==> src/rtl/move_scheduler_if.sv <==
// Handshake and byte-stream bundle between ps2_rx, the move scheduler and game logic.
// The slave modport is the scheduler's view; the master modport is the environment's view.
interface move_scheduler_if;
    logic       rx_done_tick;
    logic [7:0] rx_data;
    logic       frame_tick;
    logic       move_ready;
    logic       move_valid;
    logic [2:0] move;
    logic [4:0] held_keys;

    modport slave (
        input  rx_done_tick,
        input  rx_data,
        input  frame_tick,
        input  move_ready,
        output move_valid,
        output move,
        output held_keys
    );

    modport master (
        output rx_done_tick,
        output rx_data,
        output frame_tick,
        output move_ready,
        input  move_valid,
        input  move,
        input  held_keys
    );
endinterface

==> src/rtl/move_scheduler.sv <==
// PS/2 set-2 decoder into a five-key held bitmap plus a per-frame rotating-priority move issuer.
// Optional MOVE_SCHED_OVERRUN_EN adds overrun_count, tallying frame ticks dropped while keys are held.
module move_scheduler #(
    parameter int unsigned TIMEOUT_CYCLES = 50000,
    parameter int unsigned TO_W           = 17
) (
    input  logic              CLOCK_50,
    input  logic              resetn,
    move_scheduler_if.slave   sched_if
`ifdef MOVE_SCHED_OVERRUN_EN
    ,
    output logic [7:0]        overrun_count
`endif
);

    typedef enum logic [1:0] {
        ST_IDLE    = 2'd0,
        ST_EXT     = 2'd1,
        ST_BRK     = 2'd2,
        ST_EXT_BRK = 2'd3
    } state_t;

    state_t          state_q;
    logic [TO_W-1:0] to_cnt_q;
    logic [4:0]      held_keys_q;
    logic [2:0]      ptr_q;
    logic [2:0]      ptr_d;
    logic            move_valid_q;
    logic            move_valid_d;
    logic [2:0]      move_q;
    logic [2:0]      move_d;
    logic [9:0]      rot_s;
    logic            grant_found_s;
    logic [2:0]      grant_off_s;
    logic [2:0]      grant_idx_s;
    logic            slot_free_s;

    // Extended (E0-prefixed) scan code to held-bitmap mask; zero for keys we do not track.
    function automatic logic [4:0] ext_key_mask(input logic [7:0] code);
        logic [4:0] mask;
        case (code)
            8'h75:   mask = 5'b00001;
            8'h72:   mask = 5'b00010;
            8'h6B:   mask = 5'b00100;
            8'h74:   mask = 5'b01000;
            default: mask = 5'b00000;
        endcase
        return mask;
    endfunction

    function automatic logic [2:0] wrap_idx(input logic [2:0] base, input logic [2:0] off);
        logic [3:0] sum;
        sum = {1'b0, base} + {1'b0, off};
        if (sum >= 4'd5) begin
            sum = sum - 4'd5;
        end else begin
            sum = sum;
        end
        return sum[2:0];
    endfunction

    // Scan-code decoder FSM with prefix timeout; owns the held-key bitmap.
    always_ff @(posedge CLOCK_50) begin
        if (!resetn) begin
            state_q     <= ST_IDLE;
            to_cnt_q    <= '0;
            held_keys_q <= 5'b00000;
        end else if (sched_if.rx_done_tick) begin
            to_cnt_q <= '0;
            case (state_q)
                ST_IDLE: begin
                    if (sched_if.rx_data == 8'hE0) begin
                        state_q <= ST_EXT;
                    end else if (sched_if.rx_data == 8'hF0) begin
                        state_q <= ST_BRK;
                    end else begin
                        if (sched_if.rx_data == 8'h29) begin
                            held_keys_q[4] <= 1'b1;
                        end
                        state_q <= ST_IDLE;
                    end
                end
                ST_EXT: begin
                    if (sched_if.rx_data == 8'hF0) begin
                        state_q <= ST_EXT_BRK;
                    end else begin
                        held_keys_q <= held_keys_q | ext_key_mask(sched_if.rx_data);
                        state_q     <= ST_IDLE;
                    end
                end
                ST_BRK: begin
                    if (sched_if.rx_data == 8'h29) begin
                        held_keys_q[4] <= 1'b0;
                    end
                    state_q <= ST_IDLE;
                end
                ST_EXT_BRK: begin
                    held_keys_q <= held_keys_q & ~ext_key_mask(sched_if.rx_data);
                    state_q     <= ST_IDLE;
                end
                default: begin
                    state_q <= ST_IDLE;
                end
            endcase
        end else if (state_q != ST_IDLE) begin
            // Fires on the TIMEOUT_CYCLES-th idle edge after the prefix was sampled.
            if (to_cnt_q == TO_W'(TIMEOUT_CYCLES - 1)) begin
                state_q  <= ST_IDLE;
                to_cnt_q <= '0;
            end else begin
                to_cnt_q <= to_cnt_q + {{(TO_W-1){1'b0}}, 1'b1};
            end
        end else begin
            to_cnt_q <= '0;
        end
    end

    assign slot_free_s = !move_valid_q || sched_if.move_ready;

    // Rotating-priority pick: rotate the bitmap so ptr sits at bit 0, take the lowest set bit.
    always_comb begin
        rot_s         = {held_keys_q, held_keys_q} >> ptr_q;
        grant_found_s = 1'b0;
        grant_off_s   = 3'd0;
        for (int k = 0; k < 5; k++) begin
            if (!grant_found_s && rot_s[k]) begin
                grant_found_s = 1'b1;
                grant_off_s   = 3'(k);
            end else begin
                grant_found_s = grant_found_s;
            end
        end
        grant_idx_s = wrap_idx(ptr_q, grant_off_s);
    end

    // Next-state for the output slot: grant beats release; a pure transfer empties the slot.
    always_comb begin
        move_d       = move_q;
        move_valid_d = move_valid_q;
        ptr_d        = ptr_q;
        if (sched_if.frame_tick && slot_free_s && grant_found_s) begin
            move_d       = grant_idx_s + 3'd1;
            move_valid_d = 1'b1;
            ptr_d        = wrap_idx(grant_idx_s, 3'd1);
        end else if (move_valid_q && sched_if.move_ready) begin
            move_d       = 3'b000;
            move_valid_d = 1'b0;
        end else begin
            move_d       = move_q;
        end
    end

    // Output slot and arbitration pointer registers.
    always_ff @(posedge CLOCK_50) begin
        if (!resetn) begin
            move_q       <= 3'b000;
            move_valid_q <= 1'b0;
            ptr_q        <= 3'd0;
        end else begin
            move_q       <= move_d;
            move_valid_q <= move_valid_d;
            ptr_q        <= ptr_d;
        end
    end

    assign sched_if.move_valid = move_valid_q;
    assign sched_if.move       = move_q;
    assign sched_if.held_keys  = held_keys_q;

`ifdef MOVE_SCHED_OVERRUN_EN
    logic [7:0] overrun_q;

    // Saturating count of frame ticks lost to an occupied slot while keys are held.
    always_ff @(posedge CLOCK_50) begin
        if (!resetn) begin
            overrun_q <= 8'd0;
        end else if (sched_if.frame_tick && !slot_free_s && (held_keys_q != 5'b00000)
                     && (overrun_q != 8'hFF)) begin
            overrun_q <= overrun_q + 8'd1;
        end else begin
            overrun_q <= overrun_q;
        end
    end

    assign overrun_count = overrun_q;
`endif

endmodule
==> src/flat_wrapper.sv <==
// flat-port wrapper written by rule: the top's interface ports become plain ports
module move_scheduler_flat 
#(
    parameter int unsigned TIMEOUT_CYCLES = 50000,
    parameter int unsigned TO_W           = 17
)
  (CLOCK_50, resetn, sched_if_rx_done_tick, sched_if_rx_data, sched_if_frame_tick, sched_if_move_ready, sched_if_move_valid, sched_if_move, sched_if_held_keys);
  move_scheduler_if sched_if_i ();
  input  logic CLOCK_50;
  input  logic resetn;
  input wire logic [$bits(sched_if_i.rx_done_tick)-1:0] sched_if_rx_done_tick;
  input wire logic [$bits(sched_if_i.rx_data)-1:0] sched_if_rx_data;
  input wire logic [$bits(sched_if_i.frame_tick)-1:0] sched_if_frame_tick;
  input wire logic [$bits(sched_if_i.move_ready)-1:0] sched_if_move_ready;
  output wire logic [$bits(sched_if_i.move_valid)-1:0] sched_if_move_valid;
  output wire logic [$bits(sched_if_i.move)-1:0] sched_if_move;
  output wire logic [$bits(sched_if_i.held_keys)-1:0] sched_if_held_keys;
  assign sched_if_i.rx_done_tick = sched_if_rx_done_tick;
  assign sched_if_i.rx_data = sched_if_rx_data;
  assign sched_if_i.frame_tick = sched_if_frame_tick;
  assign sched_if_i.move_ready = sched_if_move_ready;
  assign sched_if_move_valid = sched_if_i.move_valid;
  assign sched_if_move = sched_if_i.move;
  assign sched_if_held_keys = sched_if_i.held_keys;
  move_scheduler #(.TIMEOUT_CYCLES(TIMEOUT_CYCLES), .TO_W(TO_W)) u_core (.CLOCK_50(CLOCK_50), .resetn(resetn), .sched_if(sched_if_i));
endmodule
==> config.mk <==
export PLATFORM = ihp-sg13g2
export DESIGN_NAME = move_scheduler_flat
export DESIGN_NICKNAME = d
export VERILOG_FILES = /design/src/rtl/move_scheduler_if.sv /design/src/rtl/move_scheduler.sv /design/src/flat_wrapper.sv
export SDC_FILE = /design/constraint.sdc
export NUM_CORES = 1
export LEC_CHECK = 0
export BUFFER_PORTS_ARGS = -buffer_cell sg13g2_buf_2
export CORE_MARGIN = 35
export CORE_UTILIZATION = 59
export CTS_BUF_LIST = sg13g2_buf_4 sg13g2_buf_8 sg13g2_buf_16
export CTS_CLUSTER_DIAMETER = 120
export DETAILED_ROUTE_END_ITERATION = 16
export MAX_ROUTING_LAYER = Metal4
export PLACE_DENSITY = 0.79
export SLEW_MARGIN = 20
export SYNTH_ARGS = -nofsm -noshare
export SYNTH_HDL_FRONTEND = slang
export SYNTH_SLANG_ARGS = --single-unit
==> constraint.sdc <==
create_clock -name CLOCK_50 -period 2 [get_ports CLOCK_50]
set_input_delay 0.1 -clock CLOCK_50 [delete_from_list [all_inputs] [get_ports CLOCK_50]]
set_output_delay 0.1 -clock CLOCK_50 [all_outputs]
set_load 0.02 [all_outputs]
# == Yosys cells after proc, flatten, opt, wreduce, memory -nomap -nowiden ==
# Cells that the tools add are included.
# Widths: inputs -> output; s select.
# totals
out_inout_bits,9
ff_bits,31
# classes
n_bitwise,5
mux,37
magnitude_cmp,2
reduce_logical,24
n_addsub,6
shifts,1
n_eq_ne,16
# op_table
cell,count
$mux 5,8
$eq 8x7->1 const B,4
$add 17x1->17 const B,1
$eq 17x16->1 const B,1
$eq 8x8->1 const B,2
$mux 2,8
$pmux 4 s4,1
$mux 3,5
$mux 1,12
$reduce_bool 2->1,5
$shr 10x3->5,1
$eq 8x6->1 const B,1
$ge 4x3->1 const B,2
$pmux 4 s2,1
$logic_and 1x1->1,7
$ne 2x2->1 const B,3
$pmux 2 s3,1
$reduce_and 6->1,1
$sub 3x3->3 const B,2
$and 5x5->5,1
$logic_not 1->1,5
$not 5->5,1
$or 5x5->5,1
$add 3x1->4 const B,1
13 further kinds,16

# == Longest topological paths before layout ==
# Gate-level depths: netlist of run 1.
# depth
ltp_word,20
ltp_mapped,11
mapped_depth_nobuf,9

# == Worst setup path before layout of run 1 ==
# No wires, ideal clock.
# synth_timing
path_type,reg2reg
from,register u_core.ptr_q[1]
to,register u_core.ptr_q[2]
slack_ns,0.298
synth_period_minus_slack_ns,1.702
t_required_ns,1.861
arrival_ns,1.563
setup_ns,0.139
path_stages_with_launch,11
path_cell_list,dfrbpq_1 buf_8 mux2_2 mux2_1 or3_1 a221oi_1 a21o_2 and2_2 nand4_1 nor2b_1 a221oi_1
# synth_between
elab_chain_len,20
word_cells_on_any_way,27
# synth_rtl
item,line_no,rtl
from (decl),move_scheduler.sv:26,logic [2:0] ptr_q;
from (signal assigned),move_scheduler.sv:162,ptr_q <= ptr_d;
$shr 10x3->5,move_scheduler.sv:122,"rot_s = {held_keys_q, held_keys_q} >> ptr_q;"
$mux 1,move_scheduler.sv:126,if (!grant_found_s && rot_s[k]) begin
$logic_not 1->1,move_scheduler.sv:126,
$logic_and 1x1->1,move_scheduler.sv:126,
$mux 1,move_scheduler.sv:126,
$logic_not 1->1,move_scheduler.sv:126,
$logic_and 1x1->1,move_scheduler.sv:126,
$mux 1,move_scheduler.sv:126,
[... 4 more ...],--,
$logic_and 1x1->1,move_scheduler.sv:126,
$mux 3,move_scheduler.sv:126,
$add 3x3->4,move_scheduler.sv:53,"sum = {1'b0, base} + {1'b0, off};"
$ge 4x3->1 / $sub 3x3->3 (equally long branches),"move_scheduler.sv:54, move_scheduler.sv:55",
$mux 3,move_scheduler.sv:54,if (sum >= 4'd5) begin
$add 3x1->4,move_scheduler.sv:53,
$ge 4x3->1 / $sub 3x3->3 (equally long branches),"move_scheduler.sv:54, move_scheduler.sv:55",
$mux 3,move_scheduler.sv:54,
# Parallel ways exist; a longest one is shown, timed or not.
# A chain may end at the register's enable or synchronous reset.

# == Worst setup path in the final report of run 1 ==
# Ends and elaborated chain as after synthesis.

==> results.ini, run 1 <==
[yosys]
ys_seq_elements=31
synth.distinct_cells=33
netlist_area_mm2=0.003707
synth_largest_area_cell=dfrbpq_1
ys.flop_type=dfrbpq_1
yosys-top-cells-count=31 x dfrbpq_1, 31 x nor2_1, 28 x nand2_1
synthCells=245
yosysTopAreaCellShare=0.4097
yosysWarnings=1
ys_top_cells_by_area=dfrbpq_1 41%, nor2_1 6.1%, nand2_1 5.5%
ys_seq_area_frac=0.4097
avgSynthCellArea_um2=15.13

[layout]
drive_above_1_share=0.1090
syn2layout_area_growth_pct=15.42
fin_nets=326
fin_area_mm2=0.004278
n_antenna_cell=0
fin_util=0.7145

[hold_path]
hold_start=resetn
min_to=u_core.sched_if.held_keys[1]$_SDFFE_PN0P_
whs_path_depth=2
holdCritPathClass=input port to flip-flop

[detailed_routing]
first_iter_violations=138
viasPerCell=5.641
firstDrtPassIters=5
drc_errors=0
routed_wl_um=6194
ant_nets=0
vias=1760
avgRoutedWirePerCell_um=19.85

[sta]
slew_headroom=0.8759
finalCriticalPeriod_ps=1881
max_freq_mhz=531.6
final_max_slew_viol_count=0
final-setup-viol-count=0
final.setup_skew_ps=5.006
hold_viol_final=0
tightestPinTransition_ps=311.3
finalCritPeriodShare=0.9406
whs_ps=83.19
drv_fanout=0
setup_tns_ps=0

[power_and_ir_drop]
p_comb_frac=0.272
p_seq_frac=0.547
ir_drop_v=0.005795
sw_frac_of_total=0.2437
p_int_mw=1.267
clkPwrFrac=0.181
p_leak_nw=118.2
p_sw_uw=408.3
powerDensity_mw_per_mm2=391.6

[grt]
antenna_found_initial=0
grt_usage=0.05423
grt_pass1_wl_um=10070
grt_start_max_net_pins=9
overflow=0
grt_pass1_vias=1705

[setup_path]
worst_path_max_delay_cell=a221oi_1
max_stage_delay_ps=260
r2r-start=u_core.ptr_q[1]$_SDFFE_PN0P_
critical_path_required_ps=2070
path_class=flip-flop to flip-flop
r2r_end=u_core.ptr_q[2]$_SDFFE_PN0P_
critPathBufInv=0
critPathLaunchType=flip-flop
cp_max_fo=6
crit_chain=mux2_1, mux2_1, or3_1, a221oi_1, a21o_2, and2_2, nand4_1, nor2b_1, a221oi_1
cp_top_family=compound AO/OA/AOI/OAI gates
r2r_cells=9
endpoint_kind=flip-flop
reg2reg_setup_slack_ps=120
critPathArrivalTime_ps=1950

[clock_tree]
cts-htree-levels=3
cts-hold-fix-buffers=0
tritoncts=done
cts.path.max_buffers=2
numCtsBuffers=9
clock_sinks=31
clk_pin_slew_ps=40
clk_latency_ps=210
cts_root_buf=buf_4

[floorplan]
core-area_mm2=0.005988
start_util=0.6191
die_width_um=149.3
die_h_um=149.3
die-area_mm2=0.02228
rows=20
pin_count=22
tapCellCount=0

[place]
gp_congestion=0.5732
hpwl_um=5138
dpl_cell_area_mm2=0.004133
port_buffers=21

[outcome]
status=finished clean

[job]
drv_cap=0

cells by family (layout without fill, tap and decap cells):
family,count (synthesis),count (layout),share of synthesized area
AO/OA/AOI/OAI,32,32,0.09152
XOR/XNOR,19,19,0.07440
buffers and inverters,17,54,0.03280
flip-flops,31,31,0.4097
multiplexers,12,12,0.07000
other,1,31,0.001958
AND/OR/NAND/NOR,133,133,0.3196
power by group through the flow:
stage | combinational [mW] | clock, mW | sequential, mW
after detailed placement | 0.445 | 0 | 0.925
after global routing | 0.502 | 0.336 | 0.919
after floorplan | 0.342 | 0 | 0.930
after global placement | 0.436 | 0 | 0.923
final | 0.456 | 0.303 | 0.916
after CTS | 0.447 | 0.312 | 0.916
what timing repair did:
action / in CTS / in global routing
setup buffers: 0 / 1
gates resized for setup: 0 / 1
setup endpoints to repair: 0 / 5
flip-flops by register name, summed over array words and instances, names as in the netlist:
name,cells
u_core.to_cnt_q,17
u_core.sched_if.held_keys,5
u_core.ptr_q,3
u_core.sched_if.move,3
u_core.state_q,2
u_core.sched_if.move_valid,1
per-stage QoR:
stage	std cells	setup WS [ps]	power [mW]
finish	312	118.8	1.675
global route	312	-0.5200	1.756
CTS	311	121.9	1.675
detailed placement	301	145.1	1.370
global placement	301	177.0	1.360
floorplan	275	298.4	1.272
worst register-to-register path: stages (launching register included):
cell and delay (ps):
dfrbpq_1 250, mux2_1 240, mux2_1 130, or3_1 170
a221oi_1 260, a21o_2 190, and2_2 120, nand4_1 140
nor2b_1 120, a221oi_1 120
placed cells by master, fill, tap and decap left out:
cell and n:
a21o_1 4, a21o_2 1, a21oi_1 9, a221oi_1 5
a22oi_1 1, and2_1 8, and2_2 1, and3_1 2
and4_1 3, buf_1 11, buf_2 22, buf_4 9
dfrbpq_1 31, inv_1 12, mux2_1 9, mux2_2 1
mux4_1 2, nand2_1 28, nand2b_1 7, nand3_1 12
nand3b_1 4, nand4_1 10, nor2_1 31, nor2b_1 7
nor3_1 9, nor4_1 3, o21ai_1 12, or2_1 3
or3_1 3, or4_1 2, tiehi 31, xnor2_1 9
xor2_1 10
worst max path at each step:
stage	endpoint	start	depth (start not counted)
after floorplan	u_core.ptr_q[2]$_SDFFE_PN0P_	u_core.ptr_q[1]$_SDFFE_PN0P_	10
after global placement	u_core.ptr_q[1]$_SDFFE_PN0P_	u_core.ptr_q[1]$_SDFFE_PN0P_	9
after detailed placement	u_core.sched_if.move[1]$_SDFFE_PN0P_	u_core.ptr_q[1]$_SDFFE_PN0P_	9
after CTS	u_core.sched_if.move[1]$_SDFFE_PN0P_	u_core.ptr_q[1]$_SDFFE_PN0P_	9
after global routing	u_core.ptr_q[1]$_SDFFE_PN0P_	u_core.ptr_q[1]$_SDFFE_PN0P_	9
final	u_core.ptr_q[2]$_SDFFE_PN0P_	u_core.ptr_q[1]$_SDFFE_PN0P_	9
layout make-up:
| type | instances | area [um^2] |
|---|---|---|
| clock buffer | 9 | 130.6 |
| clock inverter | 1 | 5.443 |
| fill | 318 | 1709 |
| inverter | 11 | 59.88 |
| multi-input combinational | 196 | 2059 |
| sequential | 31 | 1519 |
| tie | 31 | 225.0 |
| timing repair buffer | 33 | 279.4 |
per-layer routing:
| layer | global-route usage | routed length (um) | up-vias |
|---|---|---|---|
| Metal4 | 0 | 207 | 0 |
| Metal2 | 0.1139 | 3858 | 737 |
| Metal3 | 0.04998 | 2128 | 41 |
| Metal5 | - | 0 | - |
| Metal1 | - | - | 982 |
Note: power is estimated with default switching activity, not from simulation.
==> inputs of run 2 (changes only) <==
--- a/config.mk
+++ b/config.mk
@@ -6,7 +6,6 @@
 export NUM_CORES = 1
 export LEC_CHECK = 0
 export BUFFER_PORTS_ARGS = -buffer_cell sg13g2_buf_2
-export CORE_MARGIN = 35
 export CORE_UTILIZATION = 59
 export CTS_BUF_LIST = sg13g2_buf_4 sg13g2_buf_8 sg13g2_buf_16
 export CTS_CLUSTER_DIAMETER = 120
==> run 2 against run 1 <==
Compared with the run above: cell count grew 0.32%; utilization grew 0.62 points; global-route usage grew 3.8 points; fmax grew 1.0%; cell area grew 0.25%; register-to-register slack gained 20 ps; flip-flop and latch count is the same; sequential share of layout area shrank 0.090 points; clock-buffer cell count is the same; critical endpoint unchanged; highest routed layer unchanged.
==> results.ini, run 2 (synthesis results as in run 1) <==
[sta]
final_max_slew_viol_count=0
tightestPinTransition_ps=274.8
max_freq_mhz=537.1
drv_fanout=0
whs_ps=74.29
hold_viol_final=0
fin_ws_ps=138.2
slew_headroom=0.8904
final-setup-viol-count=0
finalCriticalPeriod_ps=1862
final.setup_skew_ps=5.024
finalCritPeriodShare=0.9309
setup_tns_ps=0

[grt]
grt_pass1_vias=1704
antenna_found_initial=0
grt_start_max_net_pins=9
grt_pass1_wl_um=9720
overflow=0
grt_usage=0.09250

[floorplan]
die_h_um=114.3
pin_count=22
tapCellCount=0
core-area_mm2=0.005951
rows=20
start_util=0.6229
die_width_um=114.3
die-area_mm2=0.01306

[setup_path]
cp_top_family=compound AO/OA/AOI/OAI gates
path_class=flip-flop to flip-flop
critPathArrivalTime_ps=1930
max_stage_delay_ps=250
r2r-start=u_core.ptr_q[1]$_SDFFE_PN0P_
reg2reg_setup_slack_ps=140
cp_common_cell=a221oi_1
critPathLaunchType=flip-flop
r2r_end=u_core.ptr_q[2]$_SDFFE_PN0P_
critical_path_required_ps=2070
r2r_cells=11
endpoint_kind=flip-flop
worst_path_max_delay_cell=dfrbpq_1
cp_max_fo=6
critPathBufInv=2
crit_chain=buf_1, nand2b_1, nand3_1, and2_1, a221oi_1, a221oi_1, buf_1, a21o_1, and2_1, or2_1, a221oi_1

[layout]
fin_area_mm2=0.004289
largest_register_ffs=17
fin_nets=327
fin_util=0.7207
mostFrequentLayoutCells=31 x nor2_1, 31 x dfrbpq_1, 31 x tiehi
n_antenna_cell=0
regMostFlops=u_core.to_cnt_q
drive_above_1_share=0.1118
syn2layout_area_growth_pct=15.71
layout.cells.non_filler=313

[power_and_ir_drop]
p_seq_frac=0.548
p_int_mw=1.271
powerDensity_mw_per_mm2=391.6
clkPwrFrac=0.182
p_leak_nw=116.0
ir_drop_v=0.006337
finalPower_mw=1.680
p_comb_frac=0.271
sw_frac_of_total=0.2431
p_sw_uw=408.3

[detailed_routing]
routed_wl_um=5934
avgRoutedWirePerCell_um=18.96
viasPerCell=5.591
firstDrtPassIters=4
drc_errors=0
metal4WireLength_um=168
vias=1750
wl_metal3_um=2180
ant_nets=0
wl_metal2_um=3586
first_iter_violations=92

[hold_path]
whs_path_depth=2
holdCritPathClass=input port to flip-flop
hold_start=resetn
min_to=u_core.sched_if.held_keys[1]$_SDFFE_PN0P_

[place]
gp_congestion=0.5333
dpl_worst_slack_ps=153.0
port_buffers=21
hpwl_um=4762
dp.cells=301
dpl_cell_area_mm2=0.004133

[clock_tree]
clk_pin_slew_ps=40
cts.path.max_buffers=2
cts-htree-levels=3
tritoncts=done
cts_root_buf=buf_4
clock_sinks=31
clk_latency_ps=220
numCtsBuffers=9

[job]
drv_cap=0

[outcome]
status=finished clean

[run 2: changes by cell type in the layout (fill, tap and decap cells not counted), sizes merged]
cell / previous run / this run
buf: 42 / 43
[run 2: power by group through the flow]
stage	clock network [mW]	registers (mW)	logic, mW
after floorplan	0	0.930	0.342
after global placement	0	0.928	0.431
after detailed placement	0	0.930	0.435
after CTS	0.314	0.920	0.437
after global routing	0.343	0.923	0.504
final	0.305	0.920	0.455
[run 2: per-layer routing]
metal / up-vias / global-route usage / part of all wire
Metal1: 987 / - / -
Metal5: - / - / 0
Metal4: 0 / 0 / 0.028
Metal2: 736 / 0.1822 / 0.60
Metal3: 27 / 0.09467 / 0.37
[run 2: cell type report]
class                      instances  area [um^2]
clock buffer                       9        130.6
inverter                          11        59.88
multi-input combinational        196         2063
fill                             313         1662
sequential                        31         1519
clock inverter                     1        5.443
tie                               31        225.0
timing repair buffer              34        286.7
[run 2: worst max-delay path by stage]
stage	from	end	slack, ps	depth (start not counted)
detailed placement	u_core.ptr_q[1]$_SDFFE_PN0P_	u_core.sched_if.move[1]$_SDFFE_PN0P_	150	10
global route	u_core.ptr_q[1]$_SDFFE_PN0P_	u_core.sched_if.move[1]$_SDFFE_PN0P_	-0.1	10
global placement	u_core.ptr_q[1]$_SDFFE_PN0P_	u_core.sched_if.move[1]$_SDFFE_PN0P_	220	10
CTS	u_core.ptr_q[1]$_SDFFE_PN0P_	u_core.sched_if.move[1]$_SDFFE_PN0P_	140	10
finish	u_core.ptr_q[1]$_SDFFE_PN0P_	u_core.ptr_q[2]$_SDFFE_PN0P_	140	11
floorplan	u_core.ptr_q[1]$_SDFFE_PN0P_	u_core.ptr_q[2]$_SDFFE_PN0P_	300	10
[run 2: repair_timing]
action	CTS	global route
setup buffers	0	2
endpoints found under the setup margin	0	5
hold buffers	0	0
gates resized for setup	0	1
==> inputs of run 3 (changes only) <==
--- a/config.mk
+++ b/config.mk
@@ -6,7 +6,9 @@
 export NUM_CORES = 1
 export LEC_CHECK = 0
 export BUFFER_PORTS_ARGS = -buffer_cell sg13g2_buf_2
-export CORE_UTILIZATION = 59
+export CELL_PAD_IN_SITES_DETAIL_PLACEMENT = 1
+export CELL_PAD_IN_SITES_GLOBAL_PLACEMENT = 1
+export CORE_UTILIZATION = 47
 export CTS_BUF_LIST = sg13g2_buf_4 sg13g2_buf_8 sg13g2_buf_16
 export CTS_CLUSTER_DIAMETER = 120
 export DETAILED_ROUTE_END_ITERATION = 16
==> constraint.sdc (replaced) <==
create_clock -name CLOCK_50 -period 1.8 [get_ports CLOCK_50]
set_input_delay 0.09 -clock CLOCK_50 [delete_from_list [all_inputs] [get_ports CLOCK_50]]
set_output_delay 0.09 -clock CLOCK_50 [all_outputs]
set_load 0.02 [all_outputs]
==> run 3 against run 2 <==
Compared with the run above: the flow now finishes with violations (negative setup slack); first-iteration DRC count increased by 16%; flip-flop and latch count unchanged; non-clock buffer count increased by 25; clock-buffer cell count unchanged; critical path depth unchanged; sequential share of layout area decreased by 1.6 points; clock power increased by 13%; critical path type unchanged.
==> results.ini, run 3 (synthesis results as in run 1) <==
[power_and_ir_drop]
powerDensity_mw_per_mm2=435.9
p_comb_frac=0.304
p_sw_uw=508.9
sw_frac_of_total=0.2588
p_leak_nw=175.5
ir_drop_v=0.003561
p_int_mw=1.457
clkPwrFrac=0.175
p_seq_frac=0.521

[floorplan]
rows=23
die-area_mm2=0.01533
core-area_mm2=0.007679
die_width_um=123.8
pin_count=22
die_h_um=123.8
tapCellCount=0
start_util=0.4828

[layout]
n_antenna_cell=0
layout_commonest_cell=buf_1
drive_above_1_share=0.1391
largest_register_ffs=17
mostFrequentLayoutCells=34 x buf_1, 31 x tiehi, 30 x nor2_1
regMostFlops=u_core.to_cnt_q
syn2layout_area_growth_pct=21.68
layout.cells.non_filler=338
fillCellCount=569
fin_util=0.5874
fin_nets=352

[detailed_routing]
ant_nets=0
drc_errors=0
viasPerCell=5.666
firstDrtPassIters=5
vias=1915
avgRoutedWirePerCell_um=22.13
routed_wl_um=7480
first_iter_violations=107

[sta]
fin_ws_ps=-14.12
tightestPinTransition_ps=271.2
final-setup-viol-count=2
whs_ps=67.57
finalCritPeriodShare=1.008
setup_tns_ps=-25.71
finalCriticalPeriod_ps=1814
hold_viol_final=0
drv_fanout=0
rsz0062_at_grt=true
slew_headroom=0.8918
final_max_slew_viol_count=0
max_freq_mhz=551.2
final.setup_skew_ps=3.147

[grt]
grt_pass1_wl_um=11710
antenna_found_initial=0
grt_start_max_net_pins=9
grt_pass1_vias=1917
overflow=0
grt_usage=0.09388

[clock_tree]
clock_sinks=31
cts-htree-levels=3
numCtsBuffers=9
cts_root_buf=buf_4
clk_pin_slew_ps=40
clk_latency_ps=220
tritoncts=done
cts.path.max_buffers=2

[place]
port_buffers=21
dpl_worst_slack_ps=-20.61
dp.cells=313
hpwl_um=5793
gp_congestion=0.5333

[setup_path]
max_stage_delay_ps=210
critical_path_required_ps=1870
crit_chain=buf_1, mux2_2, nand2b_1, and2_1, a221oi_1, a221oi_1, buf_2, a21o_1, and2_2, or2_1, a221oi_1
worst_path_max_delay_cell=dfrbpq_2
r2r_cells=11
cp_common_cell=a221oi_1
critPathLaunchType=flip-flop
path_class=flip-flop to flip-flop
reg2reg_setup_slack_ps=-10
r2r-start=u_core.ptr_q[1]$_SDFFE_PN0P_
critPathArrivalTime_ps=1890
r2r_end=u_core.ptr_q[2]$_SDFFE_PN0P_
endpoint_kind=flip-flop
cp_max_fo=6

[job]
drv_cap=0

[outcome]
status=finished, violations left
violations=negative setup slack

[hold_path]
min_to=u_core.sched_if.held_keys[1]$_SDFFE_PN0P_
whs_path_depth=2
holdCritPathClass=input port to flip-flop
hold_start=resetn

run 3: repair_timing:
action | 4_1_cts | 5_1_grt
pin swaps | 1 | 11
hold buffers | 0 | 0
setup buffers | 0 | 15
resized for setup | 3 | 9
setup endpoints to repair | 3 | 6
run 3: through the flow:
| stage | area (um^2) | total power, mW |
|---|---|---|
| after floorplan | 3925 | 1.413 |
| after global placement | 4222 | 1.539 |
| after detailed placement | 4222 | 1.554 |
| after CTS | 4364 | 1.912 |
| after global routing | 4511 | 2.066 |
| final | 4511 | 1.966 |
run 3: layout make-up:
type / count / area [um^2] / area share
clock buffer: 9 / 130.6 / 0.02896
clock inverter: 1 / 5.443 / 0.001207
inverter: 11 / 59.88 / 0.01327
multi-input combinational: 196 / 2092 / 0.4638
sequential: 31 / 1524 / 0.3379
tie: 31 / 225.0 / 0.04988
timing repair buffer: 59 / 473.6 / 0.1050
run 3: worst max path at each step:
stage                                       from                           end  slack (ps)
global route        u_core.ptr_q[1]$_SDFFE_PN0P_  u_core.ptr_q[1]$_SDFFE_PN0P_        -130
detailed placement  u_core.ptr_q[1]$_SDFFE_PN0P_  u_core.ptr_q[1]$_SDFFE_PN0P_         -20
global placement    u_core.ptr_q[1]$_SDFFE_PN0P_  u_core.ptr_q[2]$_SDFFE_PN0P_          30
finish              u_core.ptr_q[1]$_SDFFE_PN0P_  u_core.ptr_q[2]$_SDFFE_PN0P_         -10
CTS                 u_core.ptr_q[1]$_SDFFE_PN0P_  u_core.ptr_q[1]$_SDFFE_PN0P_          10
floorplan           u_core.ptr_q[1]$_SDFFE_PN0P_  u_core.ptr_q[2]$_SDFFE_PN0P_         100
run 3: layer usage:
layer,up-vias,share of wire,routed length (um),GRT usage
Metal5,-,0,0,-
Metal4,0,0.016,121,0
Metal3,33,0.35,2586,0.08532
Metal2,846,0.64,4771,0.1993
Metal1,1036,-,-,-
run 3: power by group through the flow:
stage               Sequential, mW  Clock (mW)  Combinational [mW]
floorplan                     1.03           0               0.380
global placement              1.03           0               0.506
detailed placement            1.03           0               0.520
CTS                           1.03       0.354               0.532
global route                  1.03       0.386               0.649
finish                        1.03       0.344               0.597
run 3: worst max-delay path, delay by kind of cell (launching register included):
family	cells	cell delay, ps
buf+inv	2	200
mux	1	210
compound gates	4	590
flops	1	210
simple gates	4	470
